## src/rtl/mem_access_ctrl.sv

```systemverilog
// mem_access_ctrl: CPU load/store front end for a word-wide, fixed-latency
// memory with little-endian byte lanes. Sub-word stores use read-modify-write.
// Optional feature macro: SIGNED_LOAD_EN (sign-extend byte/half loads when
// req_signed = 1). Default build zero-extends all loads.
module mem_access_ctrl #(
    parameter int unsigned MEM_WAIT = 2
) (
    input  logic        clk,
    input  logic        reset,
    input  logic        req_valid,
    output logic        req_ready,
    input  logic        req_write,
    input  logic [1:0]  req_size,
    input  logic        req_signed,
    input  logic [31:0] req_addr,
    input  logic [31:0] req_wdata,
    output logic [31:0] mem_addr,
    output logic        mem_wr,
    output logic [31:0] mem_wdata,
    input  logic [31:0] mem_rdata,
    output logic        resp_valid,
    output logic [31:0] resp_data,
    output logic        resp_err
);

    localparam int unsigned CNT_W  = 4;
    localparam int unsigned DATA_W = 32;

    localparam logic [1:0] SZ_BYTE = 2'd1;
    localparam logic [1:0] SZ_HALF = 2'd2;
    localparam logic [1:0] SZ_WORD = 2'd3;

    typedef enum logic [1:0] {
        IDLE    = 2'd0,
        RD_WAIT = 2'd1,
        WR      = 2'd2,
        RESP    = 2'd3
    } state_t;

    state_t              state_q;
    logic [CNT_W-1:0]    cnt_q;
    logic                write_q;
    logic [1:0]          size_q;
    logic                signed_q;
    logic [DATA_W-1:0]   addr_q;
    logic [DATA_W-1:0]   wdata_q;

    logic                req_ready_q;
    logic [DATA_W-1:0]   mem_addr_q;
    logic                mem_wr_q;
    logic [DATA_W-1:0]   mem_wdata_q;
    logic                resp_valid_q;
    logic [DATA_W-1:0]   resp_data_q;
    logic                resp_err_q;

    logic                misaligned_c;
    logic                sext_c;
    logic [7:0]          lane_byte_c;
    logic [15:0]         lane_half_c;
    logic [DATA_W-1:0]   load_data_c;
    logic [DATA_W-1:0]   merge_data_c;

    assign req_ready  = req_ready_q;
    assign mem_addr   = mem_addr_q;
    assign mem_wr     = mem_wr_q;
    assign mem_wdata  = mem_wdata_q;
    assign resp_valid = resp_valid_q;
    assign resp_data  = resp_data_q;
    assign resp_err   = resp_err_q;

    // Alignment check on the incoming request (evaluated only in IDLE)
    always_comb begin
        misaligned_c = 1'b0;
        unique case (req_size)
            2'd0:    misaligned_c = 1'b1;
            SZ_HALF: misaligned_c = req_addr[0];
            SZ_WORD: misaligned_c = (req_addr[1:0] != 2'b00);
            default: misaligned_c = 1'b0;
        endcase
    end

`ifdef SIGNED_LOAD_EN
    assign sext_c = signed_q;
`else
    logic unused_signed;
    assign unused_signed = signed_q;
    assign sext_c        = 1'b0;
`endif

    // Lane select and extension of the returned memory word for loads
    always_comb begin
        lane_byte_c = mem_rdata[{addr_q[1:0], 3'b000} +: 8];
        lane_half_c = addr_q[1] ? mem_rdata[31:16] : mem_rdata[15:0];
        load_data_c = mem_rdata;
        unique case (size_q)
            SZ_BYTE: load_data_c = {{24{sext_c & lane_byte_c[7]}}, lane_byte_c};
            SZ_HALF: load_data_c = {{16{sext_c & lane_half_c[15]}}, lane_half_c};
            default: load_data_c = mem_rdata;
        endcase
    end

    // Old word with the addressed lane(s) replaced, for sub-word stores
    always_comb begin
        merge_data_c = mem_rdata;
        unique case (size_q)
            SZ_BYTE: merge_data_c[{addr_q[1:0], 3'b000} +: 8] = wdata_q[7:0];
            SZ_HALF: begin
                if (addr_q[1]) begin
                    merge_data_c[31:16] = wdata_q[15:0];
                end else begin
                    merge_data_c[15:0] = wdata_q[15:0];
                end
            end
            default: merge_data_c = mem_rdata;
        endcase
    end

    // Access sequencer with registered outputs
    always_ff @(posedge clk or posedge reset) begin
        if (reset) begin
            state_q      <= IDLE;
            cnt_q        <= '0;
            write_q      <= 1'b0;
            size_q       <= '0;
            signed_q     <= 1'b0;
            addr_q       <= '0;
            wdata_q      <= '0;
            req_ready_q  <= 1'b1;
            mem_addr_q   <= '0;
            mem_wr_q     <= 1'b0;
            mem_wdata_q  <= '0;
            resp_valid_q <= 1'b0;
            resp_data_q  <= '0;
            resp_err_q   <= 1'b0;
        end else begin
            unique case (state_q)
                IDLE: begin
                    if (req_valid) begin
                        write_q     <= req_write;
                        size_q      <= req_size;
                        signed_q    <= req_signed;
                        addr_q      <= req_addr;
                        wdata_q     <= req_wdata;
                        req_ready_q <= 1'b0;
                        if (misaligned_c) begin
                            state_q      <= RESP;
                            resp_valid_q <= 1'b1;
                            resp_err_q   <= 1'b1;
                        end else if (req_write && (req_size == SZ_WORD)) begin
                            state_q     <= WR;
                            mem_addr_q  <= {req_addr[31:2], 2'b00};
                            mem_wr_q    <= 1'b1;
                            mem_wdata_q <= req_wdata;
                        end else begin
                            state_q    <= RD_WAIT;
                            mem_addr_q <= {req_addr[31:2], 2'b00};
                            cnt_q      <= CNT_W'(MEM_WAIT - 1);
                        end
                    end
                end
                RD_WAIT: begin
                    if (cnt_q != '0) begin
                        cnt_q <= cnt_q - CNT_W'(1);
                    end else if (write_q) begin
                        state_q     <= WR;
                        mem_wr_q    <= 1'b1;
                        mem_wdata_q <= merge_data_c;
                    end else begin
                        state_q      <= RESP;
                        mem_addr_q   <= '0;
                        resp_valid_q <= 1'b1;
                        resp_err_q   <= 1'b0;
                        resp_data_q  <= load_data_c;
                    end
                end
                WR: begin
                    state_q      <= RESP;
                    mem_addr_q   <= '0;
                    mem_wr_q     <= 1'b0;
                    mem_wdata_q  <= '0;
                    resp_valid_q <= 1'b1;
                    resp_err_q   <= 1'b0;
                end
                RESP: begin
                    state_q      <= IDLE;
                    resp_valid_q <= 1'b0;
                    resp_err_q   <= 1'b0;
                    req_ready_q  <= 1'b1;
                end
                default: begin
                    state_q     <= IDLE;
                    req_ready_q <= 1'b1;
                end
            endcase
        end
    end

endmodule

```

## config.mk

```make
export PLATFORM = asap7
export DESIGN_NAME = mem_access_ctrl
export DESIGN_NICKNAME = d
export VERILOG_FILES = /design/src/rtl/mem_access_ctrl.sv
export SDC_FILE = /design/constraint.sdc
export NUM_CORES = 1
export LEC_CHECK = 0
export ABC_CLOCK_PERIOD_IN_PS = 525
export BUFFER_PORTS_ARGS = -buffer_cell BUFx2_ASAP7_75t_R
export CAP_MARGIN = 20
export CORE_MARGIN = 1.2
export CORE_UTILIZATION = 45
export CORNER = TC
export CTS_BUF_LIST = BUFx16f_ASAP7_75t_R
export DETAILED_ROUTE_END_ITERATION = 10
export GPL_TIMING_DRIVEN = 0
export PLACE_DENSITY = 0.82
export SLEW_MARGIN = 20
export SYNTH_ARGS = -nofsm -noshare
export SYNTH_HDL_FRONTEND = slang
export SYNTH_SLANG_ARGS = --single-unit
```

## constraint.sdc

```tcl
# times in ps, capacitances in fF
create_clock -name clk -period 525 [get_ports clk]
set_clock_uncertainty 15 [all_clocks]
set_input_delay 52.5 -clock clk [delete_from_list [all_inputs] [get_ports clk]]
set_output_delay 52.5 -clock clk [all_outputs]
set_load 1 [all_outputs]
```

==> flow_summary.yaml, run 1 <==
clocking:
  clk_pin_slew_ps: 12
  clock_path_buffers: 2
  root_buffer: "BUFx16f"
  cts_tree: "done"
  tritoncts.num_buffers: 17
  clock_latency_ps: 61
  cts_setup_buffers: 0
  clkSinkCount: 125
  h-tree-depth: 4
floorplanning:
  row_count: 56
  ioPinCount: 203
  fp.dieH_um: 17.9
  core-area_um2: 233
  die_w_um: 17.9
  initial_core_util_pct: 46.2
  dieArea_um2: 319
drt:
  wl_m2_um: 996
  drt-pass1-iter-count: 4
  via_per_inst: 7.51
  wl_um: 3130
  drt_iter0_markers: 315
  route.detailed.drc: 0
  vias: 9617
  ant_nets: 0
  m4_length_um: 558
  wl_m3_um: 1420
  avgRoutedWirePerCell_um: 2.45
final_layout:
  final_area_um2: 142
  n_antenna_cell: 0
  final_cell_mix: "BUFx2 (287), DFFASRHQNx1 (125), TIEHIx1 (125)"
  mostFrequentLayoutCell: "BUFx2"
  final_nets: 1258
  areaGrowthSynthToFinish_pct: 31.8
  drive_gt1_share_pct: 43.0
synthesis:
  syn_inst: 777
  synth.yosys.warnings: 1
  syn-mean-instance-area_um2: 0.139
  syn_area_um2: 108
  yosysSeqAreaShare_pct: 44.0
  ys_ff_latch: 125
  synth_cell_types: 36
power_and_ir_drop:
  power.leakage_uw: 0.101
  vdd_ir_drop_max_v: 0.00483
  clkPwrFrac_pct: 18.6
  comb_power_share_pct: 55.2
  powerDensity_nw_per_um2: 15200
  p_int_uw: 1320
  switching_power_uw: 843
  switching_share_pct: 39.1
  seq_power_share_pct: 26.2
worst_setup_path:
  crit_type: "register to register"
  rrSetupSlack_ps: 192
  path_delay_family: "compound AO/OA/AOI/OAI gates"
  crit_path_end_kind: "register"
  cp-start-kind: "register"
  critPathMaxFanout: 10
  path_buf_inv: 2
  cp_slowest_cell: "DFFASRHQNx1"
  cpMostUsedCell: "BUFx2"
  worst_ep_arrival_time_ps: 357
  slowest_delay_ps: 73
  cp.required_ps: 549
  crit_chain: "BUFx2 -> OAI21x1 -> NOR2x1 -> AOI211x1 -> BUFx2 -> OA21x2"
placed_design:
  gp_congestion: 0.612
  postPlaceCellArea_um2: 132
  dp_hpwl_um: 2370
  port_buffers: 198
sta:
  final_hold_viol_count: 0
  max_clock_freq_ghz: 3.00
  rsz0062_at_grt: "false"
  min_period_ps: 333
  setup_viol: 0
  tightest_slew_ps: 92.3
  slew_viol_final: 0
  slew_headroom_pct: 71.2
  final.period_utilization_pct: 63.5
  fin_setup_tns_ps: 0
global_routing:
  grt-ovfl-total: 0
  grt_pass1_wl_um: 4720
  grt_max_degree: 50
  grt_usage_pct: 11.6
  grt_pass1_vias: 8678
run:
  maxCapViolCount: 0
status:
  outcome: "finished clean"
worst_hold_path:
  worstHoldPathType: "input pin to register"
[per-stage QoR]
step                hold WS (ps)  std cells  utilization [%]  power (µW)  setup WS, ps
floorplan                   38.4        902                -        1470           219
global placement            40.6       1212             56.2        1730           123
detailed placement          43.6       1214             56.6        1740           200
CTS                         2.05       1280             61.0        2150           193
global route                1.92       1280             61.0        2220           184
finish                      3.88       1280             61.0        2160           192
[state kept, by name (all words and copies together), names as in the netlist, 2 cells and up]
name / cells
state_q: 2
addr_q: 2
size_q: 2
wdata_q: 16
cnt_q: 4
resp_data: 32
mem_addr: 30
mem_wdata: 32
[routing by layer]
metal | part of all wire [%] | GRT usage [%] | up-vias
M1 | - | - | 3389
M2 | 32 | 26.8 | 5062
M3 | 45 | 22.2 | 1018
M4 | 18 | 4.79 | 148
M5 | 4.9 | 3.67 | 0
M6 | 0 | 0 | 0
M7 | 0 | 0 | -
[repair_timing]
action,4_1_cts,5_1_grt
hold buffers,34,0
hold endpoints to repair,62,0
gates resized for setup,0,0
[cells in the mapped netlist, drive strengths merged]
library cell | instances | area share (%)
OR2 | 12 | 1.1
AO211 | 1 | 0.22
OAI22 | 1 | 0.14
AO21 | 65 | 5.3
AOI21 | 5 | 0.54
OA21 | 83 | 7.9
AO22 | 15 | 1.8
INV | 118 | 4.8
OA31 | 7 | 1.4
AO221 | 22 | 3.0
AND4 | 4 | 0.38
OA211 | 20 | 2.2
AND2 | 31 | 2.6
NOR2 | 19 | 1.5
OAI21 | 3 | 0.33
NAND3 | 3 | 0.57
AOI211 | 1 | 0.16
AOI22 | 4 | 0.54
NAND2 | 48 | 3.9
OR3 | 5 | 0.41
AO222 | 7 | 1.1
TIELO | 1 | 0.041
BUF | 69 | 5.3
TIEHI | 1 | 0.041
AND3 | 30 | 2.5
DFFASRHQN | 125 | 44
AO32 | 64 | 6.9
XNOR2 | 2 | 0.30
OR4 | 11 | 1.0
[cells by family (layout without fill, tap and decap cells)]
| kind of cell | Yosys count | in the layout | synth area share, % |
|---|---|---|---|
| and+or+nand+nor | 163 | 163 | 13.9 |
| buffers and inverters | 187 | 453 | 10.1 |
| DFF | 125 | 125 | 44.0 |
| AOI/OAI and AO/OA | 298 | 298 | 31.6 |
| other | 2 | 127 | 0.0813 |
| xor gates and xnor gates | 2 | 2 | 0.298 |
[power groups by stage]
stage          Clock (µW)  Combinational [µW]  Sequential, µW
4_1_cts               401                1180             565
3_3_place_gp            0                1160             568
5_1_grt               410                1240             572
2_1_floorplan           0                 911             555
3_5_place_dp            0                1170             570
6_report              401                1190             566
[worst reg2reg max path: cells and delay by family (launching register included)]
kind / cells / stage delay, ps
buffers and inverters: 2 / 99
DFF: 1 / 73
AOI/OAI and AO/OA: 3 / 106
and+or+nand+nor: 1 / 19
[path summary, 6_finish.rpt]
check | startpoint | cells after the start | to
max in group asynchronous | reset | 4 | req_ready$_DFFE_PP1P_
min in group asynchronous | reset | 3 | mem_wdata[28]$_DFFE_PP0P_
max reg2reg | state_q[0]$_DFFE_PP0P_ | 6 | mem_wdata[12]$_DFFE_PP0P_
min reg2reg | cnt_q[3]$_DFFE_PP0P_ | 1 | cnt_q[3]$_DFFE_PP0P_
min | req_wdata[6] | 2 | wdata_q[6]$_DFFE_PP0P_
max | state_q[0]$_DFFE_PP0P_ | 6 | mem_wdata[12]$_DFFE_PP0P_
[area by class of cell]
type,count,area (µm²)
tie cells,127,5.55
inverters,118,5.22
fillers,1173,90.8
repair buffers,234,17.8
multi-input cells,463,49.3
clock inverters,15,2.25
flip-flops and latches,125,47.4
clock buffers,17,5.45
plain buffers,69,5.70
well taps,112,3.27
No activity file was read; power rests on OpenSTA's default activity.
==> run 2, diff against run 1 <==
ABC_CLOCK_PERIOD_IN_PS = 310   (was 525)
PLACE_DENSITY = 0.8   (was 0.82)
clock period = 310 ps   (was 525 ps; I/O delays follow)
==> flow_summary.yaml, run 2 (synthesis gave the netlist of run 1 again) <==
status:
  outcome: "complete, but fails checks"
  violations: "setup timing"
worst_setup_path:
  worst_ep_arrival_time_ps: 345
  crit_type: "register to register"
  crit_path_end_kind: "register"
  cp-start-kind: "register"
  critPathMaxFanout: 6
  cp-startpoint: "state_q[0]$_DFFE_PP0P_"
  reg2reg_from: "state_q[0]$_DFFE_PP0P_"
  cp.required_ps: 335
floorplanning:
  core-area_um2: 233
  die_w_um: 17.9
  dieArea_um2: 319
  ioPinCount: 203
  fp.dieH_um: 17.9
  row_count: 56
  initial_core_util_pct: 46.2
power_and_ir_drop:
  powerDensity_nw_per_um2: 25200
  vdd_ir_drop_max_v: 0.00846
  power_uw: 3820
  power.leakage_uw: 0.112
placed_design:
  dp_hpwl_um: 2380
  port_buffers: 198
  preCtsSetupSlack_ps: -16.4
  gp_congestion: 0.602
global_routing:
  grt_max_degree: 37
  grt-ovfl-total: 0
  grt_pass1_wl_um: 4960
  grt_usage_pct: 12.2
  grt_pass1_vias: 9206
worst_hold_path:
  min-delay-start: "req_wdata[0]"
  worstHoldPathType: "input pin to register"
sta:
  min_period_ps: 320
  max_clock_freq_ghz: 3.12
  fin_setup_tns_ps: -208
  setup_viol: 43
  tightest_slew_ps: 68.0
  final.period_utilization_pct: 103
  final_hold_viol_count: 0
  slew_headroom_pct: 78.7
  worst_slack_ps: -10.2
  rsz0062_at_grt: "true"
  slew_viol_final: 0
  whs_ps: 0.0331
clocking:
  clock_path_buffers: 2
  tritoncts.num_buffers: 17
  clk_pin_slew_ps: 13
  clock_latency_ps: 63
  clkSinkCount: 125
  h-tree-depth: 4
  cts_tree: "done"
  root_buffer: "BUFx16f"
final_layout:
  areaGrowthSynthToFinish_pct: 40.7
  final_nets: 1366
  n_antenna_cell: 0
  final_cell_mix: "BUFx2 (363), DFFASRHQNx1 (125), TIEHIx1 (125)"
  drive_gt1_share_pct: 48.3
  mostFrequentLayoutCell: "BUFx2"
drt:
  via_per_inst: 7.38
  drt-pass1-iter-count: 4
  avgRoutedWirePerCell_um: 2.40
  drt_iter0_markers: 316
  wl_um: 3330
  vias: 10237
  ant_nets: 0
  route.detailed.drc: 0
run:
  maxCapViolCount: 0
-- run 2: changes by cell type in the layout (fill, tap and decap cells not counted), moves of 3 or more --
cell	delta
BUFx3	+16
BUFx16f	+3
BUFx2	+76
BUFx6f	+13
-- run 2: layout make-up --
cell class,instances,area (µm²)
fillers,1095,81.3
multi-input cells,463,49.5
flip-flops and latches,125,47.4
repair buffers,343,26.5
plain buffers,68,6.12
tie cells,127,5.55
clock buffers,17,5.45
inverters,118,5.22
well taps,112,3.27
clock inverters,15,2.42
-- run 2: final timing paths --
| check | cells past startpoint | to | slack [ps] |
|---|---|---|---|
| min in group asynchronous | 4 | resp_data[9]$_DFFE_PP0P_ | 0.4 |
| max in group asynchronous | 6 | req_ready$_DFFE_PP1P_ | 154 |
| worst min register to register | 1 | cnt_q[3]$_DFFE_PP0P_ | 42 |
| worst min-delay path | 3 | wdata_q[0]$_DFFE_PP0P_ | 0.03 |
| worst max-delay path | 7 | mem_addr[23]$_DFFE_PP0P_ | -10 |
| worst max register to register | 7 | mem_addr[23]$_DFFE_PP0P_ | -10 |
-- run 2: critical path: stages, from the launching register on --
cell and delay [ps]:
DFFASRHQNx1 67, BUFx3 28, AND2x4 22, OA211x2 44, AO21x2 32, NAND3x2 33, BUFx6f 28, AO32x1 27
-- run 2: stage by stage --
step           instance area, µm²  utilization [%]  instances
2_1_floorplan                 113                -        902
4_1_cts                       149             64.0       1371
3_5_place_dp                  132             56.6       1215
5_1_grt                       151             65.1       1388
3_3_place_gp                  131             56.2       1212
6_report                      151             65.1       1388
-- run 2: repair_timing --
action	4_1_cts	5_1_grt
endpoints found under the setup margin	60	77
gates resized for setup	6	34
gates cloned	0	6
pin swaps	31	9
hold buffers	119	0
endpoints found under the hold margin	93	0
setup buffers	5	12
-- run 2: per-layer routing --
metal | wire, µm | vias to the layer above | GRT usage, % | share of wire, %
M1 | - | 3605 | - | -
M2 | 1040 | 5362 | 27.7 | 31
M3 | 1570 | 1112 | 23.6 | 47
M4 | 554 | 152 | 4.48 | 17
M5 | 159 | 6 | 4.08 | 4.8
M6 | 3 | 0 | 0 | 0.090
M7 | 0 | - | 0 | 0
-- run 2: where the power goes --
part           leakage (µW)  switching [µW]  total (µW)  internal [µW]
Combinational        0.0798            1060        2180           1120
Clock                0.0107             271         676            404
Sequential           0.0216             137         958            821
==> run 3, diff against run 2 <==
ABC_CLOCK_PERIOD_IN_PS = 330   (was 310)
clock period = 330 ps   (was 310 ps; I/O delays follow)
==> flow_summary.yaml, run 3 (synthesis gave the netlist of run 1 again) <==
sta:
  max_clock_freq_ghz: 3.09
  final.period_utilization_pct: 98.2
  fin_setup_tns_ps: 0
  slew_viol_final: 0
  final_hold_viol_count: 0
  setup_viol: 0
  slew_headroom_pct: 80.4
  whs_ps: 1.38
  tightest_slew_ps: 62.8
  min_period_ps: 324
drt:
  drt_iter0_markers: 359
  drt-pass1-iter-count: 4
  wl_um: 3240
  via_per_inst: 7.37
  ant_nets: 0
  avgRoutedWirePerCell_um: 2.40
  vias: 9956
  route.detailed.drc: 0
final_layout:
  areaGrowthSynthToFinish_pct: 37.0
  final_util_pct: 63.3
  mostFrequentLayoutCell: "BUFx2"
  drive_gt1_share_pct: 46.2
  multi_input_area_um2: 49.3
  final_nets: 1329
  final_cell_mix: "BUFx2 (351), DFFASRHQNx1 (125), TIEHIx1 (125)"
  fillCellCount: 1146
  seqCellArea_um2: 47.4
  n_antenna_cell: 0
  stdcell_count: 1351
power_and_ir_drop:
  power.leakage_uw: 0.106
  powerDensity_nw_per_um2: 23500
  vdd_ir_drop_max_v: 0.00787
  power_uw: 3470
floorplanning:
  row_count: 56
  core-area_um2: 233
  fp.dieH_um: 17.9
  dieArea_um2: 319
  initial_core_util_pct: 46.2
  ioPinCount: 203
  die_w_um: 17.9
worst_setup_path:
  cp_slowest_cell: "DFFASRHQNx1"
  crit_type: "register to register"
  crit_chain: "BUFx3 -> INVx2 -> AND2x2 -> BUFx2 -> NAND3x1 -> BUFx3 -> BUFx2 -> OA21x2"
  crit_path_end_kind: "register"
  slowest_delay_ps: 65
  cp-start-kind: "register"
  critPathMaxFanout: 10
  worst_ep_arrival_time_ps: 349
  rrSetupSlack_ps: 6
  reg2reg_from: "state_q[0]$_DFFE_PP0P_"
  cp.required_ps: 355
  ff2ff_path_depth: 8
  cp-startpoint: "state_q[0]$_DFFE_PP0P_"
  r2r_end: "resp_data[3]$_DFFE_PP0P_"
clocking:
  clkSinkCount: 125
  clock_path_buffers: 2
  clock_latency_ps: 63
  root_buffer: "BUFx16f"
  h-tree-depth: 4
  cts_tree: "done"
  tritoncts.num_buffers: 17
  clk_pin_slew_ps: 13
run:
  maxCapViolCount: 0
worst_hold_path:
  min-delay-start: "req_wdata[2]"
  holdPathStages: 3
  worstHoldPathType: "input pin to register"
  min_to: "wdata_q[2]$_DFFE_PP0P_"
global_routing:
  grt_max_degree: 37
  grt_usage_pct: 12.1
  grt-ovfl-total: 0
  grt_pass1_vias: 9077
  grt_pass1_wl_um: 4920
placed_design:
  dpl.cell_count: 1215
  dp_hpwl_um: 2380
  port_buffers: 198
  gp_congestion: 0.602
status:
  outcome: "finished clean"
[run 3: how the worst max path moves through the flow]
stage / depth (start not counted) / slack [ps] / end
final: 8 / 6 / resp_data[3]$_DFFE_PP0P_
after global routing: 8 / -0.8 / resp_data[3]$_DFFE_PP0P_
after CTS: 6 / 4 / mem_wdata[21]$_DFFE_PP0P_
after detailed placement: 7 / 4 / resp_data[3]$_DFFE_PP0P_
after global placement: 2 / -52 / req_ready$_DFFE_PP1P_
after floorplan: 7 / 39 / resp_data[1]$_DFFE_PP0P_
[run 3: cell type report]
cell class / instances / area share (%)
multi-input combinational: 463 / 33.4
sequential: 125 / 32.1
timing repair buffer: 305 / 15.7
buffer: 69 / 3.88
tie: 127 / 3.77
clock buffer: 17 / 3.70
inverter: 118 / 3.54
tap: 112 / 2.22
clock inverter: 15 / 1.64
[run 3: worst max-delay path: cells and delay by family, from the launching register on]
| kind | cells | cell delay [ps] |
|---|---|---|
| compound gates | 1 | 28 |
| buf+inv | 5 | 136 |
| flops | 1 | 65 |
| simple gates | 2 | 56 |
[run 3: what timing repair did]
action	in CTS	in global routing
pin swaps	0	1
setup buffers	1	4
hold buffers	98	1
gates resized for setup	0	1
endpoints found under the setup margin	20	60
hold endpoints to repair	82	1
[run 3: report_power, final]
part | switching [µW] | internal (µW) | leakage (µW)
Sequential | 128 | 771 | 0.0216
Clock | 256 | 380 | 0.0107
Combinational | 967 | 965 | 0.0738
Total | 1350 | 2120 | 0.106
[run 3: stage by stage]
step / instance area (µm²) / worst slack, ps
finish: 147 / 5.91
global route: 147 / -0.786
CTS: 147 / 3.60
detailed placement: 132 / 3.60
global placement: 131 / -52.4
floorplan: 113 / 38.9
[run 3: routing by layer]
metal | global-route usage, % | routed length [µm] | share of wire, % | vias up
M3 | 23.4 | 1500 | 46 | 1030
M7 | 0 | 0 | 0 | -
M4 | 4.48 | 536 | 17 | 161
M1 | - | - | - | 3531
M2 | 27.6 | 1040 | 32 | 5232
M5 | 4.14 | 166 | 5.1 | 2
M6 | 0 | 0 | 0 | 0
